$ cat config.mk
export PLATFORM = asap7
export DESIGN_NAME = membus_arbiter
export DESIGN_NICKNAME = d
export VERILOG_FILES = /design/src/rtl/membus_arbiter_pkg.sv /design/src/rtl/membus_arbiter_rr_pick.sv /design/src/rtl/membus_arbiter.sv
export SDC_FILE = /design/constraint.sdc
export NUM_CORES = 1
export LEC_CHECK = 0
export ABC_AREA = 1
export BUFFER_PORTS_ARGS = -buffer_cell BUFx4_ASAP7_75t_R
export CAP_MARGIN = 30
export CORE_MARGIN = 1
export CORE_UTILIZATION = 35
export CORNER = BC
export CTS_BUF_LIST = BUFx8_ASAP7_75t_R
export DETAILED_ROUTE_END_ITERATION = 8
export PLACE_DENSITY_LB_ADDON = 0.12
export SLEW_MARGIN = 20
export SYNTH_ARGS = -nofsm -noshare
export SYNTH_HDL_FRONTEND = slang
export SYNTH_SLANG_ARGS = --single-unit
$ cat constraint.sdc
# times in ps, capacitances in fF
create_clock -name clk -period 208 [get_ports clk]
set_clock_uncertainty 15 [all_clocks]
set_input_delay 31.2 -clock clk [delete_from_list [all_inputs] [get_ports clk]]
set_output_delay 31.2 -clock clk [all_outputs]
set_load 1 [all_outputs]
$ cat src/rtl/membus_arbiter_pkg.sv
// Shared types and constants for the multi-channel memory bus arbiter.
// Default-width command types describe the standard 32-bit CPU configuration.
package membus_arbiter_pkg;

    typedef enum logic [1:0] {
        IDLE = 2'd0,
        BUSY = 2'd1,
        RESP = 2'd2
    } membus_state_t;

    localparam int MEMBUS_ADDR_W = 32;
    localparam int MEMBUS_DATA_W = 32;

    typedef logic [MEMBUS_DATA_W/8-1:0] mem_be_t;

    typedef struct packed {
        logic                     we;
        mem_be_t                  be;
        logic [MEMBUS_ADDR_W-1:0] addr;
        logic [MEMBUS_DATA_W-1:0] wdata;
    } membus_cmd_t;

    localparam int MEMBUS_CH_DATA = 0;
    localparam int MEMBUS_CH_INST = 1;

endpackage

$ cat src/rtl/membus_arbiter_rr_pick.sv
// Combinational one-hot request picker: searches upward from a start pointer,
// wrapping at NUM_CH. A pointer tied to zero gives lowest-index-wins priority.
module membus_rr_pick #(
    parameter int NUM_CH = 2,
    parameter int IDX_W  = 1
) (
    input  logic [NUM_CH-1:0] req,
    input  logic [IDX_W-1:0]  ptr,
    output logic [NUM_CH-1:0] gnt_oh
);

    always_comb begin
        logic             found;
        logic [IDX_W-1:0] idx;
        gnt_oh = '0;
        found  = 1'b0;
        idx    = '0;
        for (int k = 0; k < NUM_CH; k++) begin
            idx = IDX_W'((int'(ptr) + k) % NUM_CH);
            if (!found && req[idx]) begin
                gnt_oh[idx] = 1'b1;
                found       = 1'b1;
            end
        end
    end

endmodule

$ cat src/rtl/membus_arbiter.sv
// NUM_CH-channel memory bus arbiter with req/ack handshake, wait states and timeout.
// Define MEMBUS_RR_EN for round-robin arbitration; otherwise lowest channel index wins.
module membus_arbiter
    import membus_arbiter_pkg::*;
#(
    parameter int NUM_CH      = 2,
    parameter int ADDR_W      = 32,
    parameter int DATA_W      = 32,
    parameter int TIMEOUT_CYC = 16
) (
    input  logic                       clk,
    input  logic                       rst_n,
    input  logic [NUM_CH-1:0]          ch_req,
    input  logic [NUM_CH-1:0]          ch_we,
    input  logic [NUM_CH*DATA_W/8-1:0] ch_be,
    input  logic [NUM_CH*ADDR_W-1:0]   ch_addr,
    input  logic [NUM_CH*DATA_W-1:0]   ch_wdata,
    output logic [NUM_CH-1:0]          ch_ack,
    output logic                       ch_err,
    output logic [DATA_W-1:0]          ch_rdata,
    output logic                       mem_ce,
    output logic                       mem_we,
    output logic [DATA_W/8-1:0]        mem_be,
    output logic [ADDR_W-1:0]          mem_addr,
    output logic [DATA_W-1:0]          mem_wdata,
    input  logic [DATA_W-1:0]          mem_rdata,
    input  logic                       mem_ready
);

    localparam int BE_W  = DATA_W / 8;
    localparam int IDX_W = (NUM_CH > 1) ? $clog2(NUM_CH) : 1;
    localparam int CNT_W = $clog2(TIMEOUT_CYC + 1);
    localparam logic [CNT_W-1:0] CNT_LAST = CNT_W'(TIMEOUT_CYC - 1);

    membus_state_t     state_q, state_d;
    logic [IDX_W-1:0]  win_q, win_d;
    logic              we_q, we_d;
    logic [BE_W-1:0]   be_q, be_d;
    logic [ADDR_W-1:0] addr_q, addr_d;
    logic [DATA_W-1:0] wdata_q, wdata_d;
    logic              err_q, err_d;
    logic [DATA_W-1:0] rdata_q, rdata_d;
    logic [CNT_W-1:0]  cnt_q, cnt_d;

    logic [BE_W-1:0]   be_arr    [NUM_CH];
    logic [ADDR_W-1:0] addr_arr  [NUM_CH];
    logic [DATA_W-1:0] wdata_arr [NUM_CH];

    generate
        for (genvar gi = 0; gi < NUM_CH; gi++) begin : g_unpack
            assign be_arr[gi]    = ch_be[gi*BE_W +: BE_W];
            assign addr_arr[gi]  = ch_addr[gi*ADDR_W +: ADDR_W];
            assign wdata_arr[gi] = ch_wdata[gi*DATA_W +: DATA_W];
        end
    endgenerate

    logic [IDX_W-1:0]  ptr;
    logic [NUM_CH-1:0] pick_oh;
    logic [IDX_W-1:0]  pick_idx;
    logic              pick_any;

`ifdef MEMBUS_RR_EN
    logic [IDX_W-1:0] ptr_q, ptr_d;

    // Pointer moves past the channel being acknowledged so it yields next time.
    always_comb begin
        ptr_d = ptr_q;
        if (state_q == RESP) begin
            ptr_d = (int'(win_q) == NUM_CH - 1) ? '0 : win_q + 1'b1;
        end
    end

    always_ff @(posedge clk or negedge rst_n) begin
        if (!rst_n) begin
            ptr_q <= '0;
        end else begin
            ptr_q <= ptr_d;
        end
    end

    assign ptr = ptr_q;
`else
    assign ptr = '0;
`endif

    membus_rr_pick #(
        .NUM_CH (NUM_CH),
        .IDX_W  (IDX_W)
    ) u_pick (
        .req    (ch_req),
        .ptr    (ptr),
        .gnt_oh (pick_oh)
    );

    always_comb begin
        pick_idx = '0;
        for (int k = 0; k < NUM_CH; k++) begin
            if (pick_oh[k]) begin
                pick_idx = IDX_W'(k);
            end
        end
    end

    assign pick_any = |pick_oh;

    always_ff @(posedge clk or negedge rst_n) begin
        if (!rst_n) begin
            state_q <= IDLE;
            win_q   <= '0;
            we_q    <= 1'b0;
            be_q    <= '0;
            addr_q  <= '0;
            wdata_q <= '0;
            err_q   <= 1'b0;
            rdata_q <= '0;
            cnt_q   <= '0;
        end else begin
            state_q <= state_d;
            win_q   <= win_d;
            we_q    <= we_d;
            be_q    <= be_d;
            addr_q  <= addr_d;
            wdata_q <= wdata_d;
            err_q   <= err_d;
            rdata_q <= rdata_d;
            cnt_q   <= cnt_d;
        end
    end

    always_comb begin
        state_d = state_q;
        win_d   = win_q;
        we_d    = we_q;
        be_d    = be_q;
        addr_d  = addr_q;
        wdata_d = wdata_q;
        err_d   = err_q;
        rdata_d = rdata_q;
        cnt_d   = cnt_q;
        case (state_q)
            IDLE: begin
                if (pick_any) begin
                    state_d = BUSY;
                    win_d   = pick_idx;
                    we_d    = ch_we[pick_idx];
                    be_d    = be_arr[pick_idx];
                    addr_d  = addr_arr[pick_idx];
                    wdata_d = wdata_arr[pick_idx];
                    err_d   = 1'b0;
                    cnt_d   = '0;
                end
            end
            BUSY: begin
                // mem_ready takes precedence over a timeout landing in the same cycle.
                if (mem_ready) begin
                    state_d = RESP;
                    err_d   = 1'b0;
                    cnt_d   = '0;
                    if (!we_q) begin
                        rdata_d = mem_rdata;
                    end
                end else if (cnt_q == CNT_LAST) begin
                    state_d = RESP;
                    err_d   = 1'b1;
                    cnt_d   = '0;
                end else begin
                    cnt_d = cnt_q + 1'b1;
                end
            end
            RESP:    state_d = IDLE;
            default: state_d = IDLE;
        endcase
    end

    always_comb begin
        ch_ack    = '0;
        ch_err    = 1'b0;
        mem_ce    = 1'b0;
        mem_we    = 1'b0;
        mem_be    = '0;
        mem_addr  = '0;
        mem_wdata = '0;
        case (state_q)
            BUSY: begin
                mem_ce    = 1'b1;
                mem_we    = we_q;
                mem_be    = be_q;
                mem_addr  = addr_q;
                mem_wdata = wdata_q;
            end
            RESP: begin
                ch_ack[win_q] = 1'b1;
                ch_err        = err_q;
            end
            default: ;
        endcase
    end

    assign ch_rdata = rdata_q;

endmodule

### Word-level counts from Yosys, hierarchy flattened

Cells that the tools add are included.

| operators by class | value |
|---|---|
| add/sub/neg operators | 1 |
| $lt $le $gt $ge | 4 |
| equal/unequal tests | 5 |
| multiplexer cells | 36 |
| bitwise logic cells | 2 |
| reduce and logical (&&, ||, !) cells | 11 |

Operators with widths:

| kind | number |
|---|---|
| $mux 32 | 8 |
| $mux 4 | 4 |
| $mux 5 | 3 |
| $mux 1 | 12 |
| $mux 2 | 5 |
| $pmux 5 s2 | 1 |
| $reduce_and 2->1 | 3 |
| $reduce_and 3->1 | 2 |
| $add 5x1->5 const B | 1 |
| $eq 5x4->1 const B | 1 |
| $lt 1x2->1 const B | 2 |
| $pmux 2 s2 | 1 |
| $ne 3x3->1 const B | 1 |
| $eq 2x1->1 const B | 1 |
| $eq 2x2->1 const B | 1 |
| $ge 2x2->1 const B | 1 |
| $logic_and 1x1->1 | 2 |
| $logic_not 2->1 | 1 |
| $ne 2x2->1 const B | 1 |
| $not 1->2 | 1 |
| $pmux 1 s2 | 1 |
| $reduce_bool 2->1 | 1 |
| $reduce_or 2->1 | 1 |
| $demux 1 s1 | 1 |
| other kinds (3) | 3 |

| word-level totals | value |
|---|---|
| flip-flop bits (word level) | 110 |
| input port bits | 175 |
| output and inout bits | 105 |
| word-level logic and storage cells | 68 |

### Logic depth before layout (Yosys ltp)

Gate-level depths: netlist (run 1).

| logic depth | value |
|---|---|
| word-level depth | 9 |
| mapped depth | 7 |
| gate-level depth less buffers | 5 |

### Modules after synthesis

A second synthesis (run 1) with hierarchy kept.

| unflattened totals | value |
|---|---|
| cell total of the unflattened synthesis | 650 |
| area total of the unflattened synthesis | 88.588 um^2 |

Modules (own cells, without submodules):

| module | instances | cells an instance | area an instance (um^2) | seq. area each (um^2) |
|---|---|---|---|---|
| membus_arbiter | 1 | 645 | 88.180 | 41.699 |
| membus_rr_pick | 1 | 5 | 0.408 | 0.000 |

### Worst setup path before layout (run 1)

Ideal clock, no wire load.

| timing path | value |
|---|---|
| path kind | register to output |
| start point | register state_q[0] |
| end point | output port mem_addr[19] |
| arrival time | 134.9 ps |
| setup slack | 26.9 ps |
| cell stages (with the launch flop) | 6 |
| buffers on the path | 3 |
| path through | DFFASRHQNx1 > BUFx6f > INVx2 > BUFx2 > BUFx2 > AND3x1 |

| on the way | value |
|---|---|
| cells in the longest elaborated chain, start to end | 2 |

RTL lines:

| what | RTL line | text |
|---|---|---|
| from (decl) | membus_arbiter.sv:35 | `membus_state_t state_q, state_d;` |
| from (signal assigned) | membus_arbiter.sv:118 | `state_q <= state_d;` |
| $eq 2x1->1 | membus_arbiter.sv:183 | `case (state_q)` |
| $mux 32 | membus_arbiter.sv:183 |  |
| to (decl) | membus_arbiter.sv:24 | `output logic [ADDR_W-1:0] mem_addr,` |

No other way between the ends.

### Worst setup path after layout (run 1)

| timing path | value |
|---|---|
| start point | register state_q[0] |
| end point | output port mem_wdata[14] |

| on the way | value |
|---|---|
| cells in the longest elaborated chain, start to end | 2 |

RTL lines:

| what | RTL line | text |
|---|---|---|
| $eq 2x1->1 | membus_arbiter.sv:183 |  |
| $mux 32 | membus_arbiter.sv:183 |  |
| to (decl) | membus_arbiter.sv:25 | `output logic [DATA_W-1:0] mem_wdata,` |

No other way between the ends.

==> out/results.ini, run 1 <==
[outcome]
outcome = complete, but fails checks
violations = negative setup slack

[sta]
timing.final.crit_share_pct = 108
grt_setup_unrepaired = true
whs_ps = 0.890
fmaxAchievable_mhz = 4470
slew_viol_final = 0
fin_crit_ps = 224
setup_viol = 85
fin_tns_setup_ps = -737
final-hold-violation-count = 0
slew_headroom_pct = 32.1
tightest_slew_ps = 217
worst_slack_ps = -15.7

[detailed_routing]
drt-initial-drc-count = 131
m3_length_microns = 1240
drtPass1Iterations = 2
num_vias = 8494
wl_microns = 2710
wl_m4_microns = 337
ant_nets = 0
drc = 0
viasPerCell = 6.07
wirelength_m2_microns = 1010
routedWlPerCell_microns = 1.93

[power_and_ir_drop]
power_frac_comb_pct = 61.2
p_leak_nw = 81.5
power_frac_seq_pct = 29.2
peakVddDrop_v = 0.0143
sw_frac_of_total_pct = 36.8
internal_power_mw = 3.43
pwr-share-clk_pct = 9.7
power_density_nw_per_um2 = 35500
switchingPower_mw = 1.99

[logic_synthesis]
synth_top_cell_by_area = DFFASRHQNx1
ys_seq_elements = 110
synth_top_area_share_pct = 45.4
yosysSeqAreaShare_pct = 45.4
syn_area_sq_um = 91.8
syn_inst = 652
async_flop_share_pct = 100
synth_common_cells = 110 x DFFASRHQNx1, 109 x INVx1, 104 x AND3x1, 75 x NOR2x1, 73 x OAI21x1
avgSynthCellArea_sq_um = 0.141
ys.flop_type = DFFASRHQNx1
synth_area_leaders = DFFASRHQNx1 45%, OAI22x1 11%, AND3x1 9.9%
synth_cell_types = 23
synth.most_common_cell = DFFASRHQNx1
yosysWarnings = 1

[global_routing]
grt_overflow = 0
first_global_vias = 8152
grt_start_max_net_pins = 71
grt_pass1_wl_microns = 4080
track_usage_pct = 9.60

[clocking]
max-clock-path-buffers = 2
clk_pin_slew_ps = 18
clock_sinks = 110
cts_tree = done
h-tree-depth = 3
insertion_delay_ps = 43
cts-root-buf = BUFx8
cts_buffers = 9

[setup_path]
max_stage_delay_ps = 50
crit_chain = INVx2 > BUFx12f > AND3x1 > BUFx4f
worst-path-max-fanout = 47
r2r_cells = 9
crit_required_ps = 162
arrival_ps = 177
endpoint_kind = primary output
crit_type = flip-flop to primary output
start_kind = flip-flop
slowest_stage = DFFASRHQNx1

[placement]
preCtsSetupSlack_ps = 10.1
routabilityCongestion = 0.546
dpl.hpwl_microns = 1880
port_buffers = 279

[floorplanning]
die_w_microns = 18.2
initial_core_util_pct = 35.7
dieHeight_microns = 18.2
num_io_pins = 280
num_rows = 59
die_area_sq_um = 331
coreArea_sq_um = 257

[worst_hold_path]
hold_depth = 4
hp-class = input port to flip-flop

[cells_and_area]
diodes = 0
final_nets = 1451
fillers = 1356
area_delta_synth_final_pct = 66.6
drive_above_1_share_pct = 45.9

[flow_run]
cap_violations = 0

==> final cells by class <==
class | count | area, sq um | area share (%)
timing repair buffer | 558 | 55.9 | 36.6
sequential | 110 | 41.7 | 27.3
multi-input combinational | 375 | 39.5 | 25.8
inverter | 112 | 5.00 | 3.27
tie | 110 | 4.81 | 3.15
tap | 118 | 3.44 | 2.25
clock buffer | 9 | 1.57 | 1.03
clock inverter | 7 | 1.08 | 0.705
==> worst paths after layout <==
kind / start / endpoint / slack (ps)
setup / recovery: state_q[0] / mem_wdata[14] / -16
hold / removal: ch_wdata[4] / wdata_q[4] / 0.9
setup reg to reg: state_q[1] / addr_q[18] / -4
hold reg to reg: wdata_q[11] / wdata_q[11] / 24
max in group asynchronous: rst_n / addr_q[11] / 133
min in group asynchronous: rst_n / ch_rdata[23] / 2
==> what timing repair did <==
action / 4_1_cts / 5_1_grt
cloned: 0 / 12
hold buffers: 210 / 22
setup endpoints to repair: 73 / 110
gates resized for setup: 60 / 67
pin swaps: 6 / 16
setup buffers: 2 / 17
hold endpoints to repair: 128 / 22
==> critical path, delay by kind of cell (launching register included) <==
kind	cells	cell delay, ps
buf+inv	3	49
flops	1	50
simple gates	1	25
==> layout by cell type, fill, tap and decap left out <==
cell type,netlist,routed
BUFx8,0,9
BUFx4,0,221
OAI21x1,73,73
OR2x2,1,1
AND3x1,104,104
NOR2x1,75,75
INVx6,0,1
INVx4,1,1
BUFx3,8,33
TIEHIx1,1,110
BUFx2,31,200
NAND2x2,1,1
NAND2x1,3,3
AND2x2,5,5
DFFASRHQNx1,110,110
CKINVDCx6p67,0,1
INVx2,2,4
OAI22x1,70,70
BUFx6f,8,25
INVx5,0,2
CKINVDCx5p33,0,1
AOI21x1,2,2
BUFx16f,0,1
BUFx12f,5,15
NOR3x1,1,1
NOR2x2,3,3
INVx1,109,109
BUFx4f,2,61
BUFx24,0,2
XNOR2x2,1,1
AO21x1,36,36
==> cell families (layout without fill, tap and decap cells) <==
kind of cell,count (synthesis),in the layout,share of synthesized area (%)
compound gates,181,181,24.1
other cells,1,110,0.0476
simple gates,193,193,18.7
xor+xnor,1,1,0.175
buf+inv,166,686,11.6
flops,110,110,45.4
==> power groups by stage <==
stage,registers [mW],logic [mW],clock network [mW]
6_report,1.58,3.32,0.525
3_5_place_dp,1.60,2.60,0
4_1_cts,1.58,3.01,0.534
5_1_grt,1.60,3.47,0.555
2_1_floorplan,1.57,1.79,0
3_3_place_gp,1.60,2.59,0
==> sequential cells by signal, indices dropped and copies added, names as in the netlist <==
register	cells
state_q	2
err_q	1
addr_q	32
wdata_q	32
cnt_q	5
be_q	4
ch_rdata	32
win_q	1
we_q	1
==> per-layer routing <==
layer | vias to the layer above | track usage, %
M7 | - | 0
M3 | 540 | 17.9
M4 | 152 | 4.72
M1 | 3286 | -
M6 | 0 | 0
M5 | 2 | 3.72
M2 | 4514 | 21.1
==> per-stage QoR <==
step | std cells | power [mW] | utilization, % | area [sq um]
2_1_floorplan | 761 | 3.36 | - | 96.6
3_3_place_gp | 1139 | 4.19 | 49.7 | 128
3_5_place_dp | 1139 | 4.20 | 49.7 | 128
4_1_cts | 1367 | 5.12 | 57.2 | 147
5_1_grt | 1399 | 5.62 | 59.5 | 153
6_report | 1399 | 5.43 | 59.5 | 153
No activity file was read; power rests on OpenSTA's default activity.
==> run 2, diff against run 1 <==
- CORE_MARGIN: 1 -> 0.75
==> run 2 against run 1 <==
The run still ends with negative setup slack unresolved. Clock power fell by 3%. Routed wire length fell by 1.4%. Non-clock buffer count fell by 27. Largest power group unchanged. Critical endpoint is now mem_addr[14]. Global-route usage rose by 0.26 points. Hold slack improved by 0.35 ps. Die area fell by 5.4%.
==> out/results.ini, run 2 (synthesis gave the netlist of run 1 again) <==
[sta]
whs_ps = 1.24
grt_setup_unrepaired = true
slew_viol_final = 0
fmaxAchievable_mhz = 4550
tightest_slew_ps = 96.6
slew_headroom_pct = 69.8
fin_crit_ps = 220
worst_slack_ps = -12.0
final-hold-violation-count = 0
setup_viol = 100
timing.final.crit_share_pct = 106

[floorplanning]
dieHeight_microns = 17.7
initial_core_util_pct = 35.7
die_area_sq_um = 313
coreArea_sq_um = 257
num_rows = 59
num_io_pins = 280
die_w_microns = 17.7

[setup_path]
crit_type = flip-flop to primary output
endpoint_kind = primary output
arrival_ps = 174
start_kind = flip-flop
crit_required_ps = 162
r2r_setup_slack_ps = -8
r2r_end = addr_q[3]
r2r_cells = 10
worst-path-max-fanout = 20
r2r_start = state_q[1]

[power_and_ir_drop]
p_leak_nw = 79.5
power.total_mw = 5.19
peakVddDrop_v = 0.0123
power_density_nw_per_um2 = 34500

[placement]
dpl.hpwl_microns = 1830
port_buffers = 279
routabilityCongestion = 0.554

[detailed_routing]
wirelength_m2_microns = 1000
drt-initial-drc-count = 164
wl_microns = 2670
viasPerCell = 6.15
drtPass1Iterations = 4
ant_nets = 0
num_vias = 8431
m3_length_microns = 1290
drc = 0
routedWlPerCell_microns = 1.94
wl_m4_microns = 244

[clocking]
cts-root-buf = BUFx8
h-tree-depth = 3
max-clock-path-buffers = 2
clock_sinks = 110
cts_tree = done
cts_buffers = 9
insertion_delay_ps = 44
clk_pin_slew_ps = 17

[worst_hold_path]
holdPathEnd = addr_q[22]
hp-class = input port to flip-flop
hold_depth = 4
hold_start = ch_addr[22]

[cells_and_area]
layout.cells.most_common = BUFx4
final_nets = 1424
drive_above_1_share_pct = 44.7
diodes = 0
layout_common_cells = 218 x BUFx4, 188 x BUFx2, 110 x INVx1, 110 x DFFASRHQNx1, 110 x TIEHIx1
area_delta_synth_final_pct = 63.5

[global_routing]
track_usage_pct = 9.86
grt_overflow = 0
grt_start_max_net_pins = 71
grt_pass1_wl_microns = 4070
first_global_vias = 8222

[outcome]
violations = negative setup slack
outcome = complete, but fails checks

[flow_run]
cap_violations = 0

run 2: area by class of cell:
cell class	count	area [sq um]
sequential	110	41.7
clock inverter	7	0.773
clock buffer	9	1.57
timing repair buffer	531	53.3
multi-input combinational	375	39.5
fill	1373	107
tie	110	4.81
inverter	112	5.02
tap	118	3.44
run 2: stage by stage:
step           util, %  area [sq um]  std cells  worst slack (ps)  TNS, ps
2_1_floorplan        -          96.6        761              26.9        0
3_3_place_gp      49.6           127       1140              10.6        0
3_5_place_dp      49.6           127       1140              9.85        0
4_1_cts           56.5           145       1349             -11.1     -570
5_1_grt           58.4           150       1372             -18.2    -1364
6_report          58.4           150       1372             -12.0     -704
run 2: timing repair:
| action | 4_1_cts | 5_1_grt |
|---|---|---|
| setup buffers | 7 | 6 |
| gates cloned | 2 | 11 |
| endpoints found under the setup margin | 73 | 124 |
| hold endpoints to repair | 132 | 7 |
| hold buffers | 184 | 7 |
| resized for setup | 64 | 61 |
| pin swaps | 11 | 19 |
run 2: power breakdown:
group          total [mW]  switching [mW]  internal (mW)
clock network       0.508           0.291          0.216
logic                3.10            1.40           1.69
registers            1.58           0.253           1.33
total                5.19            1.95           3.24
run 2: worst max-delay path: stages (launching register included):
cell	delay (ps)
DFFASRHQNx1	50
INVx3	18
BUFx6f	23
AND3x1	20
BUFx4	18
run 2: routing by layer:
| layer | share of wire [%] | track usage, % |
|---|---|---|
| M2 | 37 | 22.1 |
| M3 | 48 | 19.4 |
| M4 | 9.1 | 3.52 |
| M5 | 5.0 | 3.48 |
| M6 | 0 | 0 |
| M7 | 0 | 0 |
run 2: worst max path at each step:
stage	start	end	slack, ps	cells after the start
floorplan	state_q[0]	mem_addr[19]	27	5
global placement	state_q[1]	win_q	11	6
detailed placement	state_q[1]	win_q	10	6
CTS	state_q[0]	mem_addr[23]	-11	4
global route	state_q[0]	mem_addr[18]	-18	4
finish	state_q[0]	mem_addr[14]	-12	4
==> run 3, diff against run 2 <==
- SKIP_LAST_GASP: unset -> 1
==> run 3 against run 2 <==
The flow still finishes with violations (negative setup slack). Utilization shrank 1.0 points. Hold slack lost 0.15 ps. Cell count shrank 0.66%. Global-route usage is essentially flat. Maximum frequency shrank 1.5%. Total power shrank 3.2%. Critical path depth is the same. Sequential power is essentially flat. Worst setup slack lost 3.3 ps. Critical endpoint is now mem_wdata[9]. Largest cell class unchanged. Largest power group unchanged.
==> out/results.ini, run 3 (synthesis gave the netlist of run 1 again) <==
[floorplanning]
initial_core_util_pct = 35.7
num_io_pins = 280
die_w_microns = 17.7
num_rows = 59
coreArea_sq_um = 257
dieHeight_microns = 17.7
die_area_sq_um = 313

[detailed_routing]
routedWlPerCell_microns = 1.93
drt-initial-drc-count = 157
ant_nets = 0
wl_microns = 2620
num_vias = 8378
drc = 0
drtPass1Iterations = 4
viasPerCell = 6.15

[outcome]
outcome = complete, but fails checks
violations = negative setup slack

[sta]
final-hold-violation-count = 0
fin_tns_setup_ps = -779
grt_setup_unrepaired = true
fmaxAchievable_mhz = 4480
timing.final.crit_share_pct = 107
slew_viol_final = 0
worst_slack_ps = -15.2
setup_viol = 80
tightest_slew_ps = 96.1
slew_headroom_pct = 70.0
fin_crit_ps = 223

[placement]
dpl_cell_area_sq_um = 127
dp_cells = 1140
port_buffers = 279
dpl.hpwl_microns = 1830
routabilityCongestion = 0.554

[cells_and_area]
finalNonFillerCells = 1363
utilization_pct = 57.4
drive_above_1_share_pct = 44.3
stdcell_area_sq_um = 148
final_nets = 1415
layout.cells.most_common = BUFx4
area_delta_synth_final_pct = 60.6
diodes = 0
layout_common_cells = 276 x BUFx4, 190 x BUFx2, 110 x INVx1, 110 x DFFASRHQNx1, 110 x TIEHIx1

[clocking]
clock_sinks = 110
cts-root-buf = BUFx8
h-tree-depth = 3
max-clock-path-buffers = 2
insertion_delay_ps = 44
clk_pin_slew_ps = 17
cts_buffers = 9
cts_tree = done

[setup_path]
worst-path-max-fanout = 29
arrival_ps = 177
crit_required_ps = 162
endpoint_kind = primary output
crit_type = flip-flop to primary output
start_kind = flip-flop

[global_routing]
grt_pass1_wl_microns = 4060
grt_overflow = 0
grt_start_max_net_pins = 71
track_usage_pct = 9.84
first_global_vias = 8229

[power_and_ir_drop]
peakVddDrop_v = 0.0117
p_leak_nw = 76.4
power_density_nw_per_um2 = 34000
power.total_mw = 5.02

[flow_run]
cap_violations = 0

[worst_hold_path]
hp-class = input port to flip-flop

## run 3: final timing paths
check	slack, ps	from	to	cells after the start
max reg2reg	-8	state_q[1]	wdata_q[13]	9
min in group asynchronous	10	rst_n	addr_q[26]	3
min reg2reg	24	wdata_q[9]	wdata_q[9]	1
max in group asynchronous	108	rst_n	wdata_q[30]	4
max	-15	state_q[0]	mem_wdata[9]	4
min	1	ch_wdata[45]	wdata_q[13]	4
## run 3: worst max-delay path, stage by stage (launching register included)
cell         delay, ps
DFFASRHQNx1         47
INVx2               19
BUFx12f             19
AND3x1              23
BUFx4               19
## run 3: layer usage
metal	part of all wire (%)	wire, microns	vias up	track usage (%)
M5	5.4	141	2	3.55
M3	47	1240	522	19.3
M4	9.6	251	145	3.65
M2	38	985	4495	22.0
M7	0	0	-	0
M6	0	0	0	0
M1	-	-	3214	-
## run 3: cell type report
class	instances	area (sq um)
clock inverter	7	0.773
inverter	112	5.00
sequential	110	41.7
fill	1404	110
timing repair buffer	522	50.8
multi-input combinational	375	39.5
tie	110	4.81
tap	118	3.44
clock buffer	9	1.57
## run 3: metrics by stage
step / setup WS (ps) / hold slack, ps
floorplan: 26.9 / -0.703
global placement: 10.6 / 23.7
detailed placement: 9.85 / 23.9
CTS: -13.4 / 0.155
global route: -20.3 / 0.0203
finish: -15.2 / 1.09
## run 3: power breakdown
part / internal, mW / total (mW) / leakage, nW / switching (mW)
logic: 1.59 / 2.93 / 62.0 / 1.34
registers: 1.33 / 1.58 / 12.6 / 0.247
clock network: 0.216 / 0.508 / 1.77 / 0.292
total: 3.14 / 5.02 / 76.4 / 1.88
## run 3: what timing repair did
| item | CTS | global route |
|---|---|---|
| gates cloned | 2 | 7 |
| resized for setup | 11 | 35 |
| endpoints found under the setup margin | 73 | 123 |
| endpoints found under the hold margin | 132 | 6 |
| pin swaps | 0 | 2 |
| setup buffers | 7 | 1 |
| hold buffers | 184 | 6 |
